==> src/rtl/overlay_source_pkg.sv <==
// Shared definitions for the overlay source: FSM encoding and pixel packing offsets.
// Packed pixel layout is {A, ch2, ch1, ch0} with ch0 in the LSBs.
package overlay_source_pkg;

  typedef enum logic [1:0] {
    ST_IDLE   = 2'd0,
    ST_STREAM = 2'd1,
    ST_DONE   = 2'd2,
    ST_FLUSH  = 2'd3
  } state_t;

  localparam int OVL_NUM_CH = 3;

  // LSB of colour channel ch inside a packed pixel
  function automatic int ovl_ch_lsb(input int ch, input int pw);
    return ch * pw;
  endfunction

  // LSB of the alpha field inside a packed pixel
  function automatic int ovl_a_lsb(input int pw);
    return OVL_NUM_CH * pw;
  endfunction

endpackage

==> src/rtl/overlay_fifo.sv <==
// Synchronous show-ahead FIFO with clear, occupancy count and simultaneous push/pop.
// Head data reads as zero while empty so downstream sees a transparent pixel.
module overlay_fifo #(
  parameter int W     = 32,
  parameter int DEPTH = 16
) (
  input  logic                     clk,
  input  logic                     resetb,
  input  logic                     clr,
  input  logic                     push,
  input  logic                     pop,
  input  logic [W-1:0]             wdata,
  output logic [W-1:0]             rdata,
  output logic [$clog2(DEPTH):0]   count,
  output logic                     empty,
  output logic                     full
);
  localparam int AW = $clog2(DEPTH);

  logic [W-1:0]  mem_q [DEPTH];
  logic [AW-1:0] wr_ptr_q, rd_ptr_q;
  logic [AW:0]   cnt_q;
  logic          wr_en, rd_en;

  assign empty = (cnt_q == '0);
  assign full  = (cnt_q == (AW+1)'(DEPTH));
  assign count = cnt_q;
  // a full FIFO still accepts a push when the head leaves in the same cycle
  assign wr_en = push && (!full || pop) && !clr;
  assign rd_en = pop && !empty && !clr;
  assign rdata = empty ? '0 : mem_q[rd_ptr_q];

  // storage array, no reset needed since count gates visibility
  always_ff @(posedge clk) begin
    if (wr_en) mem_q[wr_ptr_q] <= wdata;
  end

  // pointers and occupancy; clear wins over push/pop
  always_ff @(posedge clk or negedge resetb) begin
    if (!resetb) begin
      wr_ptr_q <= '0;
      rd_ptr_q <= '0;
      cnt_q    <= '0;
    end else if (clr) begin
      wr_ptr_q <= '0;
      rd_ptr_q <= '0;
      cnt_q    <= '0;
    end else begin
      if (wr_en) wr_ptr_q <= wr_ptr_q + AW'(1);
      if (rd_en) rd_ptr_q <= rd_ptr_q + AW'(1);
      cnt_q <= cnt_q + (AW+1)'(wr_en) - (AW+1)'(rd_en);
    end
  end

endmodule

==> src/rtl/overlay_source.sv <==
// Overlay stream producer: prefetches packed pixels from memory into a show-ahead
// FIFO and presents the head to the blender, which pops with overlay_adv.
// Optional colour key: define OVERLAY_SRC_COLORKEY_EN to add key_color and force
// alpha to 0 for pixels whose colour equals the key.
module overlay_source
  import overlay_source_pkg::*;
#(
  parameter int PIXEL_WIDTH = 8,
  parameter int ALPHA_WIDTH = 8,
  parameter int DIM_WIDTH   = 11,
  parameter int ADDR_WIDTH  = 24,
  parameter int FIFO_DEPTH  = 16
) (
  input  logic                                         clk,
  input  logic                                         resetb,
  input  logic                                         enable,
  input  logic [ADDR_WIDTH-1:0]                        base_addr,
  input  logic [DIM_WIDTH-1:0]                         num_overlay_rows,
  input  logic [DIM_WIDTH-1:0]                         num_overlay_cols,
  input  logic                                         overlay_adv,
  input  logic                                         overlay_restart,
  output logic [PIXEL_WIDTH-1:0]                       overlay0,
  output logic [PIXEL_WIDTH-1:0]                       overlay1,
  output logic [PIXEL_WIDTH-1:0]                       overlay2,
  output logic [ALPHA_WIDTH-1:0]                       overlayA,
  output logic                                         underflow,
  output logic                                         rd_req,
  output logic [ADDR_WIDTH-1:0]                        rd_addr,
  input  logic                                         rd_ack,
  input  logic                                         rd_valid,
`ifdef OVERLAY_SRC_COLORKEY_EN
  input  logic [OVL_NUM_CH*PIXEL_WIDTH-1:0]            key_color,
`endif
  input  logic [OVL_NUM_CH*PIXEL_WIDTH+ALPHA_WIDTH-1:0] rd_data
);
  localparam int DW     = OVL_NUM_CH*PIXEL_WIDTH + ALPHA_WIDTH;
  localparam int CH0    = ovl_ch_lsb(0, PIXEL_WIDTH);
  localparam int CH1    = ovl_ch_lsb(1, PIXEL_WIDTH);
  localparam int CH2    = ovl_ch_lsb(2, PIXEL_WIDTH);
  localparam int A_LSB  = ovl_a_lsb(PIXEL_WIDTH);
  localparam int CW     = $clog2(FIFO_DEPTH) + 1;
  localparam int TW     = 2*DIM_WIDTH;

  state_t                state_q;
  logic                  rd_req_q;
  logic [ADDR_WIDTH-1:0] rd_addr_q;
  logic [TW-1:0]         issued_q;
  logic [CW-1:0]         out_q;
  logic                  under_q;

  logic                  ack, hold_req, active, restart_go;
  logic                  fifo_clr, push, pop, credit_ok;
  logic [CW-1:0]         fifo_cnt, cnt_nxt, out_d;
  logic [TW-1:0]         total, issued_inc;
  logic [DW-1:0]         wdata, head;
  logic                  fifo_empty, fifo_full;

  assign total = TW'(num_overlay_rows) * TW'(num_overlay_cols);

  // colour key: matching colour is stored fully transparent
`ifdef OVERLAY_SRC_COLORKEY_EN
  logic key_hit;
  assign key_hit = (rd_data[A_LSB-1:0] == key_color);
  assign wdata   = {key_hit ? {ALPHA_WIDTH{1'b0}} : rd_data[A_LSB +: ALPHA_WIDTH],
                    rd_data[A_LSB-1:0]};
`else
  assign wdata   = rd_data;
`endif

  // FIFO control, outstanding tracking and the credit check on next-cycle occupancy
  always_comb begin
    ack        = rd_req_q & rd_ack;
    hold_req   = rd_req_q & ~rd_ack;
    active     = enable && (state_q == ST_STREAM || state_q == ST_DONE);
    restart_go = active && overlay_restart;
    fifo_clr   = !enable || (state_q == ST_IDLE) || restart_go;
    push       = active && !restart_go && rd_valid;
    pop        = enable && !restart_go && overlay_adv && !fifo_empty;
    out_d      = out_q + CW'(ack) - CW'(rd_valid && (out_q != '0));
    cnt_nxt    = fifo_clr ? '0 : fifo_cnt + CW'(push) - CW'(pop);
    issued_inc = issued_q + TW'(ack);
    // reserve a slot for every read in flight so the FIFO can never overflow
    credit_ok  = (({1'b0, cnt_nxt} + {1'b0, out_d}) < (CW+1)'(FIFO_DEPTH)) &&
                 (issued_inc < total);
  end

  // stream FSM with registered request, address, counters and sticky underflow
  always_ff @(posedge clk or negedge resetb) begin
    if (!resetb) begin
      state_q   <= ST_IDLE;
      rd_req_q  <= 1'b0;
      rd_addr_q <= '0;
      issued_q  <= '0;
      out_q     <= '0;
      under_q   <= 1'b0;
    end else begin
      // returns are always counted, even while idle or disabled
      out_q <= out_d;
      if (!enable) begin
        state_q  <= ST_IDLE;
        rd_req_q <= 1'b0;
        issued_q <= '0;
        under_q  <= 1'b0;
      end else begin
        if (overlay_adv && fifo_empty && !restart_go) under_q <= 1'b1;
        case (state_q)
          ST_IDLE: begin
            rd_req_q <= 1'b0;
            issued_q <= '0;
            // reads dropped at disable must drain before a new pass starts
            if (out_q == '0) state_q <= ST_STREAM;
          end
          ST_STREAM: begin
            if (restart_go) begin
              issued_q <= '0;
              rd_req_q <= hold_req;
              // a still-pending request belongs to the old pass, flush it too
              state_q  <= (out_d != '0 || hold_req) ? ST_FLUSH : ST_STREAM;
            end else begin
              issued_q <= issued_inc;
              if (hold_req) begin
                rd_req_q <= 1'b1;
              end else if (credit_ok) begin
                rd_req_q  <= 1'b1;
                rd_addr_q <= base_addr + ADDR_WIDTH'(issued_inc);
              end else begin
                rd_req_q <= 1'b0;
              end
              if (total != '0 && issued_q == total && out_q == '0 && !rd_req_q)
                state_q <= ST_DONE;
            end
          end
          ST_DONE: begin
            rd_req_q <= 1'b0;
            if (restart_go) begin
              issued_q <= '0;
              state_q  <= (out_d != '0) ? ST_FLUSH : ST_STREAM;
            end
          end
          ST_FLUSH: begin
            rd_req_q <= hold_req;
            issued_q <= '0;
            if (out_d == '0 && !hold_req) state_q <= ST_STREAM;
          end
          default: state_q <= ST_IDLE;
        endcase
      end
    end
  end

  overlay_fifo #(
    .W     (DW),
    .DEPTH (FIFO_DEPTH)
  ) u_fifo (
    .clk    (clk),
    .resetb (resetb),
    .clr    (fifo_clr),
    .push   (push),
    .pop    (pop),
    .wdata  (wdata),
    .rdata  (head),
    .count  (fifo_cnt),
    .empty  (fifo_empty),
    .full   (fifo_full)
  );

  // full is implied by the credit rule; kept on the FIFO for reuse
  logic unused_full;
  assign unused_full = fifo_full;

  assign overlay0  = head[CH0 +: PIXEL_WIDTH];
  assign overlay1  = head[CH1 +: PIXEL_WIDTH];
  assign overlay2  = head[CH2 +: PIXEL_WIDTH];
  assign overlayA  = head[A_LSB +: ALPHA_WIDTH];
  assign underflow = under_q;
  assign rd_req    = rd_req_q;
  assign rd_addr   = rd_addr_q;

endmodule

==> config.mk <==
export PLATFORM = ihp-sg13g2
export DESIGN_NAME = overlay_source
export DESIGN_NICKNAME = d
export VERILOG_FILES = /design/src/rtl/overlay_source_pkg.sv /design/src/rtl/overlay_fifo.sv /design/src/rtl/overlay_source.sv
export SDC_FILE = /design/constraint.sdc
export NUM_CORES = 1
export LEC_CHECK = 0
export BUFFER_PORTS_ARGS = -buffer_cell sg13g2_buf_2
export CORE_MARGIN = 24
export CORE_UTILIZATION = 60
export DETAILED_ROUTE_END_ITERATION = 10
export PLACE_DENSITY = 0.79
export SLEW_MARGIN = 30
export SYNTH_ARGS = -nofsm -noshare
export SYNTH_HDL_FRONTEND = slang
export SYNTH_SLANG_ARGS = --single-unit
==> constraint.sdc <==
create_clock -name clk -period 12.52 [get_ports clk]
set_input_delay 1.878 -clock clk [delete_from_list [all_inputs] [get_ports clk]]
set_output_delay 1.878 -clock clk [all_outputs]
set_load 0.03 [all_outputs]
**Yosys cells after proc, flatten, opt, wreduce, memory -nomap -nowiden**

Memories as Yosys holds them, arrays and structs flattened.
Index checks and enable logic that the tools add are counted.
W data, S select, Z words.

- Mux-type cells: 29
- Equality and inequality tests: 10
- Reductions and logical operators: 44
- $lt $le $gt $ge: 2
- Bitwise logic cells: 5
- $add $sub $neg: 11
- $mul: 1

Operator list:

| operator | count |
|---|---|
| $mux W22 | 3 |
| $pmux W22 S3 | 1 |
| $mux W32 | 1 |
| $add A24 B22 Y24 | 1 |
| $add A22 B1 Y22 | 1 |
| $eq A22 B22 Y1 | 1 |
| $lt A22 B22 Y1 | 1 |
| $mul A11 B11 Y22 | 1 |
| $reduce_bool A22 Y1 | 1 |
| $logic_and A1 B1 Y1 | 19 |
| $mux W2 | 8 |
| $mux W4 | 4 |
| $add A5 B1 Y5 | 3 |
| $logic_not A5 Y1 | 3 |
| $sub A5 B1 Y5 | 3 |
| $mux W5 | 2 |
| $reduce_bool A5 Y1 | 2 |
| $add A4 B1 Y4 const B | 2 |
| $mux W1 | 8 |
| $pmux W2 S4 | 1 |
| $logic_not A1 Y1 | 7 |
| $add A5 B5 Y6 | 1 |
| $lt A6 B5 Y1 const B | 1 |
| $ne A3 B3 Y1 const B | 2 |
| 15 further kinds | 25 |

- Logic and storage cells: 112
- RAM bits: 512
- Output and inout bits: 58
- Memories kept: 1
- Input bits: 85
- Register bits after elaboration: 68

Memories:

| name | depth | width | read ports | clocked after Yosys merged registers in | write ports | line | RTL |
|---|---|---|---|---|---|---|---|
| u_fifo.mem_q | 16 | 32 | 1 | 0 | 1 | overlay_fifo.sv:20 | `logic [W-1:0] mem_q [DEPTH];` |

**Logic depth before layout (Yosys ltp)**

Gate-level depths: netlist of the first run.

- Depth in word-level cells: 18
- Mapped depth: 37
- Depth with buffers taken out: 25

**By module**

Synthesis of the first run repeated with hierarchy kept, for this count alone.

- Cells, all modules: 3,690
- Area, all modules: 68,752.6 um^2

Modules (own cells, without submodules):

| module | times used | area an instance (um^2) | cells each | seq. area each (um^2) |
|---|---|---|---|---|
| overlay_fifo | 1 | 45,203.6 | 1,627 | 25,719.1 |
| overlay_source | 1 | 23,549.0 | 2,063 | 2,694.4 |

**Least setup slack after synthesis of the first run**

No wires, ideal clock.

- Kind: input to register
- Start: input num_overlay_rows[5]
- End: register rd_addr_q[10] (netlist: rd_addr[10])
- Cell stages on the path: 33
- Setup time: 0.122 ns
- Required time: 12.398 ns
- Path slack: 6.980 ns
- Arrival time: 5.417 ns
- Buffers on the path: 9
- Cells stage by stage: buf_4 buf_8 nand2_1 xor2_1 xor2_1 xnor2_1 xor2_1 buf_2 a221oi_1 nor4_1 xor2_1 xnor2_1 buf_4 or2_1 buf_4 nand2_1 o21ai_1 a21oi_2 buf_8 o21ai_1 xnor2_1 a21oi_2 a22oi_1 a22oi_1 o21ai_1 buf_4 a21oi_2 o21ai_1 a221oi_1 o21ai_1 buf_8 buf_16 mux2_1

- Longest elaborated chain between the ends: 4

RTL lines:

| what | line | RTL |
|---|---|---|
| start, declared | overlay_source.sv:18 | `input logic [DIM_WIDTH-1:0] num_overlay_rows,` |
| $mul A11 B11 Y22 | overlay_source.sv:58 | `assign total = TW'(num_overlay_rows) * TW'(num_overlay_cols);` |
| $lt A22 B22 Y1 | overlay_source.sv:84 | `(issued_inc < total);` |
| $logic_and A1 B1 Y1 | overlay_source.sv:83 | `credit_ok = (({1'b0, cnt_nxt} + {1'b0, out_d}) < (CW+1)'(FIFO_DEPTH)) &&` |
| $reduce_and A5 Y1 (no source line) | n/a |  |
| end signal, assigned | overlay_source.sv:125 | `rd_addr_q <= base_addr + ADDR_WIDTH'(issued_inc);` |
| end, declared | overlay_source.sv:46 | `logic [ADDR_WIDTH-1:0] rd_addr_q;` |

Every way passes these cells.
A chain may end at the register's enable or synchronous reset.

**Worst setup path after layout of the first run**

- Start: input num_overlay_cols[3]
- End: register rd_addr_q[10] (netlist: rd_addr[10])

- Longest elaborated chain between the ends: 4

RTL lines:

| what | line | RTL |
|---|---|---|
| start, declared | overlay_source.sv:19 | `input logic [DIM_WIDTH-1:0] num_overlay_cols,` |
| $mul A11 B11 Y22 | overlay_source.sv:58 |  |
| $lt A22 B22 Y1 | overlay_source.sv:84 |  |
| $logic_and A1 B1 Y1 | overlay_source.sv:83 |  |
| $reduce_and A5 Y1 (no source line) | n/a |  |

Every way passes these cells.

==> results of run 1 <==
[logic make-up (layout without fill, tap and decap cells)]
| kind of cell | count (synthesis) | after routing | synth area share [%] |
|---|---|---|---|
| mux | 704 | 704 | 23.2 |
| buf+inv | 537 | 638 | 7.27 |
| xor+xnor | 293 | 293 | 6.43 |
| other cells | 1 | 512 | 0.0110 |
| flops | 580 | 580 | 42.9 |
| compound gates | 508 | 508 | 7.72 |
| simple gates | 957 | 957 | 12.4 |
[flip-flops by register name, indices dropped and copies added, names as in the netlist]
| name | count |
|---|---|
| out_q | 5 |
| state_q | 2 |
| u_fifo.wr_ptr_q | 4 |
| rd_addr | 24 |
| u_fifo.count | 5 |
| rd_req | 1 |
| underflow | 1 |
| u_fifo.rd_ptr_q | 4 |
| u_fifo.mem_q | 512 |
| issued_q | 22 |
[worst reg2reg max path, stage by stage (launching register included)]
cell,delay [ns]
dfrbpq_1,0.28
and4_1,0.28
and4_1,0.32
and3_1,0.25
and2_1,0.12
and2_1,0.15
nand2_1,0.18
nor2_1,0.12
buf_1,0.21
xnor2_1,0.42
o21ai_1,0.11
a221oi_1,0.17
o21ai_1,0.08
nand2b_1,0.08
nand4_1,0.05
a22oi_1,0.09
o21ai_1,0.25
a21oi_2,0.10
o21ai_1,0.11
a221oi_1,0.16
o21ai_1,0.24
buf_1,0.21
buf_1,0.19
mux2_1,0.19
[stage by stage]
stage	total power [mW]	setup slack (ns)	hold slack (ns)	utilization, %	cells
floorplan	3.71	6.98	0.282	-	4091
detailed placement	3.83	5.64	0.291	63.3	4094
finish	5.53	5.92	0.299	67.4	4192
CTS	5.52	6.06	0.299	67.4	4192
global route	5.73	5.40	0.317	67.4	4192
global placement	3.81	5.79	0.292	63.3	4094
[layer usage]
layer | up-vias | GRT usage (%)
Metal5 | - | 0
Metal4 | 5 | 0.0204
Metal3 | 439 | 18.7
Metal2 | 12200 | 26.2
Metal1 | 13700 | -
[synthesized netlist by cell type, drive strengths merged (68+ instances only)]
| library cell | number |
|---|---|
| dfrbpq | 580 |
| mux2 | 575 |
| buf | 458 |
| nand2 | 270 |
| nor2 | 207 |
| o21ai | 207 |
| xnor2 | 207 |
| a21oi | 154 |
| mux4 | 129 |
| xor2 | 86 |
| inv | 79 |
| and2 | 73 |
| nand3 | 71 |
| a22oi | 68 |
[final cells by class]
type / count / area share (%)
clock buffer: 97 / 5.99
clock inverter: 1 / 0.0148
inverter: 79 / 0.585
multi-input combinational: 2462 / 44.8
sequential: 580 / 38.7
tie: 512 / 5.06
timing repair buffer: 461 / 4.90
[where the power goes]
| group | total, mW | internal, mW | switching, mW |
|---|---|---|---|
| clock network | 1.70 | 1.12 | 0.569 |
| logic | 1.15 | 0.484 | 0.667 |
| registers | 2.68 | 2.65 | 0.0365 |
| total | 5.53 | 4.26 | 1.27 |
[worst max-delay path by stage]
stage                         from          end  slack, ns  cells after the start
4_1_cts        num_overlay_cols[3]  rd_addr[10]       6.06                     30
5_1_grt        num_overlay_rows[3]  rd_addr[10]       5.40                     30
2_1_floorplan  num_overlay_rows[5]  rd_addr[10]       6.98                     33
3_5_place_dp   num_overlay_rows[3]  rd_addr[10]       5.64                     30
3_3_place_gp   num_overlay_rows[3]  rd_addr[10]       5.79                     30
6_report       num_overlay_cols[3]  rd_addr[10]       5.92                     30
==> out/results.txt, run 1 <==
outcome - finished, violations left
violated checks - max-fanout violations
worst slew pin tran - 1.04 ns
Leak - 2690 nW
Ant. Diodes - 0
initial antenna violation count - 0
Tightest Hold Check Type - flop to flop
Yosys Warn Count - 1
beginning of the worst hold path - rd_addr[11]
footprint of the multi-input gates - 0.0329 sq mm
Worst-Skew Late Latency - 0.34 ns
critical path required time - 12.74 ns
DRC violation count after routing - 0
drt pass-1 iters - 5
Final Hold Vio Count - 0
die width - 380 microns
Synth area leaders - dfrbpq_1 43%, mux2_1 16%, mux4_1 7.4%, xnor2_1 4.5%, buf_1 3.8%
WL Metal2 - 63800 microns
CP Data Arrival Time - 6.82 ns
reg2reg setup slack - 8.01 ns
antenna-violating nets left - 0
synthesized instance count - 3580
worst reg2reg endpoint - rd_addr[10]
Reg area - 0.0284 sq mm
CTS root buf - buf_16
FMAX - 152 MHz
via count - 26400
cell row count - 87
max-fanout violation count - 1
WL final - 124000 microns
# setup viols final - 0
CP peak stage delay - 0.25 ns
grt ovf - 0
setup TNS - 0 ns
slew margin rel. - 58.6%
post-route minimum period - 6.60 ns
deepest clock path buffer count - 3
Clock transition at path regs - 0.02 ns
vias in the first global route - 27200
Total Routing Usage GR - 11.1%
boundary pin count - 143
crit path kind - input pin to flop
post-synthesis register bit count - 580
first-pass GRT wire length - 191000 microns
n_taps - 0
gpl congestion - 0.478
hold depth - 2
Yosys top cell area share - 42.9%
cell taking the most area after synthesis - dfrbpq_1
Max Used Layer - Metal5
Power per Cell Area - 75.2 mW/mm^2
most used cells in the layout excluding fill and tap cells - 580 x dfrbpq_1, 575 x mux2_1, 512 x tiehi
number of max-cap violations - 0
placed inst area - 0.0691 sq mm
Slowest-stage cell, CP - xor2_1
R2R cell count - 23
# hold bufs at CTS - 0
RSZ-0062 raised after global routing - false
H-Tree Depth - 4
CP Capture Type - flop
FF-to-FF Start - rd_req
total length of routed Metal3 wires - 58200 microns
Buf/Inv on CP - 6
post_cts resized - 0
post-detail-place hpwl - 93500 microns
Metal4 wire length - 2340 microns
number of fill cells - 4960
Slew Viols, Final - 0
Initial Util - 60.7%
CTS tree - built
Post-Syn Area per Cell - 18.5 sq um
full die area - 0.144 sq mm
TritonCTS Buffers - 90
clock net sink count - 580
Critical Path Start Type - input pin
Final period util - 52.7%
Port Buffers - 142
Setup Buffers After CTS - 0
Final Cell Area - 0.0735 sq mm
CP Max Fanout - 8
peak supply drop - 1.83 mV
Die H - 380 microns
hold endpoint - rd_addr[11]
CP top delay family - compound AO/OA/AOI/OAI gates
synthesized area - 0.0662 sq mm
area delta synth->final - 11.1%
core area - 0.109 sq mm
register area share after synthesis - 42.9%
Netlist cell types - 36
fin nets - 4271
commonest non-fill, non-tap cell in the layout - dfrbpq_1
largest net degree at the start of global routing - 17
DR iter-0 viols - 1373
Final Skew - 0.0113 ns
top_reg_cell synth - dfrbpq_1
vias per cell - 6.29
WL/cell - 29.7 microns
layout cell share with drive strength beyond 1 - 6.13%
Power figures use the tool's default switching activity.
==> run 2: changes to the inputs <==
--- a/config.mk
+++ b/config.mk
@@ -7,9 +7,9 @@
 export LEC_CHECK = 0
 export BUFFER_PORTS_ARGS = -buffer_cell sg13g2_buf_2
 export CORE_MARGIN = 24
-export CORE_UTILIZATION = 60
+export CORE_UTILIZATION = 57
 export DETAILED_ROUTE_END_ITERATION = 10
-export PLACE_DENSITY = 0.79
+export PLACE_DENSITY = 0.78
 export SLEW_MARGIN = 30
 export SYNTH_ARGS = -nofsm -noshare
 export SYNTH_HDL_FRONTEND = slang
==> constraint.sdc (replaced) <==
create_clock -name clk -period 5.6 [get_ports clk]
set_input_delay 0.84 -clock clk [delete_from_list [all_inputs] [get_ports clk]]
set_output_delay 0.84 -clock clk [all_outputs]
set_load 0.03 [all_outputs]
==> out/results.txt, run 2 (synthesis results as in run 1) <==
outcome - finished, violations left
violated checks - max-fanout violations
Top cell by count, worst path - o21ai_1
commonest non-fill, non-tap cell in the layout - dfrbpq_1
vias per cell - 6.33
# hold bufs at CTS - 0
post-detail-place hpwl - 96600 microns
full die area - 0.151 sq mm
cell row count - 89
reg2reg setup slack - 1.04 ns
fin nets - 4292
FMAX - 198 MHz
TritonCTS Buffers - 90
post-placement cell count - 4115
clock net sink count - 580
CTS tree - built
DR iter-0 viols - 1484
crit path capture - rd_addr[23]
DRC violation count after routing - 0
FF-to-FF Start - issued_q[1]
worst slew pin tran - 1.13 ns
core area - 0.114 sq mm
WL/cell - 30.4 microns
number of flip-flops in the largest register - 512
layout cell share with drive strength beyond 1 - 6.41%
n_taps - 0
largest register by flop count - u_fifo.mem_q
worst reg2reg endpoint - rd_addr[23]
critical path required time - 5.82 ns
Setup Buffers After CTS - 0
CP peak stage delay - 0.25 ns
Critical Path Start Type - input pin
Ant. Diodes - 0
Total Routing Usage GR - 10.9%
first-pass GRT wire length - 196000 microns
WL final - 128000 microns
Tot Pwr - 12.4 mW
RSZ-0062 raised after global routing - false
H-Tree Depth - 4
area delta synth->final - 11.4%
Final Skew - 0.0111 ns
Worst-Skew Late Latency - 0.34 ns
number of max-cap violations - 0
Slew Viols, Final - 0
Critical Path Source - num_overlay_cols[3]
Leak - 3010 nW
Port Buffers - 142
crit path kind - input pin to flop
# setup viols final - 0
Final period util - 90.4%
Final Hold Vio Count - 0
most used cells in the layout excluding fill and tap cells - 580 x dfrbpq_1, 575 x mux2_1, 512 x tiehi
grt ovf - 0
Power per Cell Area - 168 mW/mm^2
Initial Util - 57.8%
via count - 26700
slew margin rel. - 55.0%
peak supply drop - 5.35 mV
CP Data Arrival Time - 5.28 ns
post-route minimum period - 5.06 ns
post_cts resized - 0
max-fanout violation count - 1
CP Max Fanout - 8
vias in the first global route - 27600
largest net degree at the start of global routing - 17
drt pass-1 iters - 5
deepest clock path buffer count - 3
die width - 389 microns
R2R cell count - 27
CP Capture Type - flop
CTS root buf - buf_16
setup TNS - 0 ns
Clock transition at path regs - 0.02 ns
Tightest Hold Check Type - flop to flop
gpl congestion - 0.483
fin cells - 4213
antenna-violating nets left - 0
initial antenna violation count - 0
Slowest-stage cell, CP - xor2_1
boundary pin count - 143
Die H - 389 microns
[run 2: changes by cell type in the layout (fill, tap and decap cells not counted), sizes merged]
cell,previous run,this run
buf,558,579
[run 2: critical path: cells and delay by family]
| family | cells | cell delay, ns |
|---|---|---|
| AO/OA/AOI/OAI | 11 | 1.58 |
| multiplexers | 1 | 0.17 |
| AND/OR/NAND/NOR | 8 | 1.16 |
| XOR/XNOR | 4 | 0.83 |
| buffers and inverters | 5 | 0.72 |
[run 2: where the power goes]
part / switching (mW) / internal [mW]
combinational: 1.50 / 1.09
sequential: 0.0832 / 5.92
clock: 1.25 / 2.52
[run 2: worst min-delay path by stage]
stage | from | endpoint | slack [ns] | depth (start not counted)
after floorplan | issued_q[15] | issued_q[15] | 0.28 | 2
after global placement | rd_addr[3] | rd_addr[3] | 0.29 | 2
after detailed placement | rd_addr[3] | rd_addr[3] | 0.29 | 2
after CTS | rd_addr[3] | rd_addr[3] | 0.30 | 2
after global routing | rd_addr[17] | rd_addr[17] | 0.32 | 2
final | rd_addr[3] | rd_addr[3] | 0.30 | 2
[run 2: final cells by class]
class                   count  area, sq um
clock buffers              97         4400
flip-flops and latches    580        28400
inverters                  79          430
tie cells                 512         3720
repair buffers            482         3780
multi-input cells        2462        32900
clock inverters             1         10.9
fillers                  5402        40800
[run 2: stage by stage]
| step | util [%] | setup WS, ns | instance area [sq um] | hold slack, ns |
|---|---|---|---|---|
| global route | 64.4 | 0.0773 | 73700 | 0.320 |
| global placement | 60.5 | 0.371 | 69300 | 0.292 |
| detailed placement | 60.5 | 0.257 | 69300 | 0.292 |
| finish | 64.4 | 0.538 | 73700 | 0.297 |
| floorplan | - | 1.10 | 69900 | 0.282 |
| CTS | 64.4 | 0.652 | 73700 | 0.301 |
[run 2: metal layers]
layer   up-vias  routed length, microns  track usage, %
Metal3      534                   60600            18.7
Metal1    13700                       -               -
Metal2    12400                   64200            25.3
Metal5        -                      11               0
Metal4        5                    3140          0.0503
==> run 3: changes to the inputs <==
--- a/config.mk
+++ b/config.mk
@@ -5,12 +5,15 @@
 export SDC_FILE = /design/constraint.sdc
 export NUM_CORES = 1
 export LEC_CHECK = 0
+export ABC_AREA = 0
 export BUFFER_PORTS_ARGS = -buffer_cell sg13g2_buf_2
 export CORE_MARGIN = 24
-export CORE_UTILIZATION = 57
+export CORE_UTILIZATION = 58
+export CTS_BUF_LIST = sg13g2_buf_2 sg13g2_buf_4 sg13g2_buf_8
 export DETAILED_ROUTE_END_ITERATION = 10
-export PLACE_DENSITY = 0.78
+export PLACE_DENSITY = 0.79
 export SLEW_MARGIN = 30
 export SYNTH_ARGS = -nofsm -noshare
 export SYNTH_HDL_FRONTEND = slang
+export SYNTH_HIERARCHICAL = 1
 export SYNTH_SLANG_ARGS = --single-unit
==> out/results.txt, run 3 <==
outcome - finished, violations left
violated checks - max-fanout violations
pre-CTS setup slack - 0.216 ns
final worst setup slack - 0.531 ns
CP Max Fanout - 8
via count - 27500
CP cell instances - buf_2 > buf_1 > nand2_1 > xnor2_1 > mux2_1 > o21ai_1 > nand3_1 > nand4_1 > nand4_1 > xnor2_1 > a21oi_1 > or3_1 > o21ai_1 > a21oi_1 > nor4_2 > xnor2_1 > a21oi_1 > o21ai_1 > a21o_1 > o21ai_1 > a21oi_2 > buf_2 > mux2_1
vias in the first global route - 27800
Final Skew - 0.0158 ns
WL/cell - 29.1 microns
first-pass GRT wire length - 195000 microns
Final Cell Area - 0.0730 sq mm
synthesized area - 0.0687 sq mm
Setup Buffers After CTS - 0
full die area - 0.154 sq mm
Crit. path cell count - 23
DR iter-0 viols - 1488
Critical Path Source - num_overlay_rows[2]
CP peak stage delay - 0.33 ns
worst slew pin tran - 1.37 ns
Final period util - 90.5%
Power per Cell Area - 146 mW/mm^2
boundary pin count - 143
number of flip-flops in the largest register - 512
Total Routing Usage GR - 10.4%
CTS tree - built
Slew Viols, Final - 0
R2R cell count - 21
initial antenna violation count - 0
peak supply drop - 4.80 mV
worst reg2reg endpoint - rd_addr[23]
DRC violation count after routing - 0
H-Tree Depth - 4
Buf/Inv on CP - 3
reg2reg setup slack - 1.45 ns
Clock transition at path regs - 0.03 ns
cell row count - 90
crit path capture - rd_addr[9]
TritonCTS Buffers - 90
number of fill cells - 5697
clock net sink count - 580
Tot Pwr - 10.6 mW
CP Capture Type - flop
grt ovf - 0
post_cts resized - 0
deepest clock path buffer count - 3
commonest non-fill, non-tap cell in the layout - mux2_1
drt pass-1 iters - 5
post-route minimum period - 5.07 ns
Ant. Diodes - 0
layout cell share with drive strength beyond 1 - 6.37%
CTS root buf - buf_8
Leak - 3160 nW
FMAX - 197 MHz
largest net degree at the start of global routing - 17
critical path required time - 5.85 ns
area delta synth->final - 6.17%
Slowest-stage cell, CP - xnor2_1
setup TNS - 0 ns
slew margin rel. - 45.3%
Yosys Warn Count - 4
Final Hold Vio Count - 0
crit path kind - input pin to flop
CP top delay family - compound AO/OA/AOI/OAI gates
Metal4 wire length - 3830 microns
FF-to-FF Start - issued_q[1]
placed inst area - 0.0707 sq mm
core area - 0.117 sq mm
Reg area - 0.0284 sq mm
Critical Path Start Type - input pin
synthesized instance count - 3689
total length of routed Metal3 wires - 56200 microns
fin nets - 4414
Tightest Hold Check Type - flop to flop
antenna-violating nets left - 0
# setup viols final - 0
CP Data Arrival Time - 5.32 ns
RSZ-0062 raised after global routing - false
max-fanout violation count - 1
post-detail-place hpwl - 96900 microns
most used cells in the layout excluding fill and tap cells - 586 x mux2_1, 580 x dfrbpq_1, 512 x tiehi
Post-Syn Area per Cell - 18.6 sq um
WL final - 126000 microns
gpl congestion - 0.513
Top cell by count, worst path - o21ai_1
footprint of the multi-input gates - 0.0343 sq mm
# hold bufs at CTS - 0
Port Buffers - 142
Worst-Skew Late Latency - 0.37 ns
Die H - 392 microns
WL Metal2 - 66000 microns
die width - 392 microns
largest register by flop count - u_fifo/mem_q
number of max-cap violations - 0
vias per cell - 6.34
n_taps - 0
Initial Util - 58.7%
==> run 3: power by group <==
group	switching, mW	internal [mW]
clock network	1.03	1.27
registers	0.0663	5.84
logic	1.44	0.980
==> run 3: worst min path at each step <==
| stage | startpoint | endpoint | cells after the start |
|---|---|---|---|
| final | rd_addr[1] | rd_addr[1] | 2 |
| after floorplan | issued_q[6] | issued_q[6] | 2 |
| after global routing | u_fifo/mem_q[6][9] | u_fifo/mem_q[6][9] | 1 |
| after global placement | issued_q[6] | issued_q[6] | 2 |
| after detailed placement | issued_q[6] | issued_q[6] | 2 |
| after CTS | issued_q[6] | issued_q[6] | 2 |
==> run 3: worst register-to-register path: stages (launching register included) <==
cell and delay, ns:
dfrbpq_1 0.28, nand4_1 0.24, buf_1 0.21, nor4_1 0.43, xnor2_1 0.43, or2_1 0.16, o21ai_1 0.06, a221oi_1 0.19
or2_1 0.15, nor3_1 0.09, o21ai_1 0.11, a21oi_1 0.08, nor4_1 0.30, a21o_1 0.18, o21ai_1 0.11, a221oi_1 0.31
a21o_1 0.18, o21ai_1 0.08, a21oi_1 0.15, nand2_1 0.09, xnor2_1 0.09, mux2_1 0.11
==> run 3: final cells by class <==
class,count,area share [%]
Clock inverter,1,0.0149
Inverter,68,0.507
Multi-Input combinational cell,2584,47.1
Tie cell,512,5.09
Clock buffer,97,3.13
Sequential cell,580,38.9
Timing Repair Buffer,493,5.27
==> run 3: layer usage <==
| metal | vias to the layer above | GRT usage [%] | share of wire (%) |
|---|---|---|---|
| Metal5 | - | 0 | 0.019 |
| Metal4 | 6 | 0.0951 | 3.0 |
| Metal3 | 654 | 16.9 | 45 |
| Metal2 | 12600 | 25.5 | 52 |
| Metal1 | 14200 | - | - |
==> run 3: metrics by stage <==
| stage | hold WS [ns] | utilization, % | instances |
|---|---|---|---|
| 2_1_floorplan | 0.279 | - | 4200 |
| 3_3_place_gp | 0.289 | 60.4 | 4237 |
| 3_5_place_dp | 0.297 | 60.4 | 4237 |
| 4_1_cts | 0.307 | 62.3 | 4335 |
| 5_1_grt | 0.325 | 62.3 | 4335 |
| 6_report | 0.307 | 62.3 | 4335 |
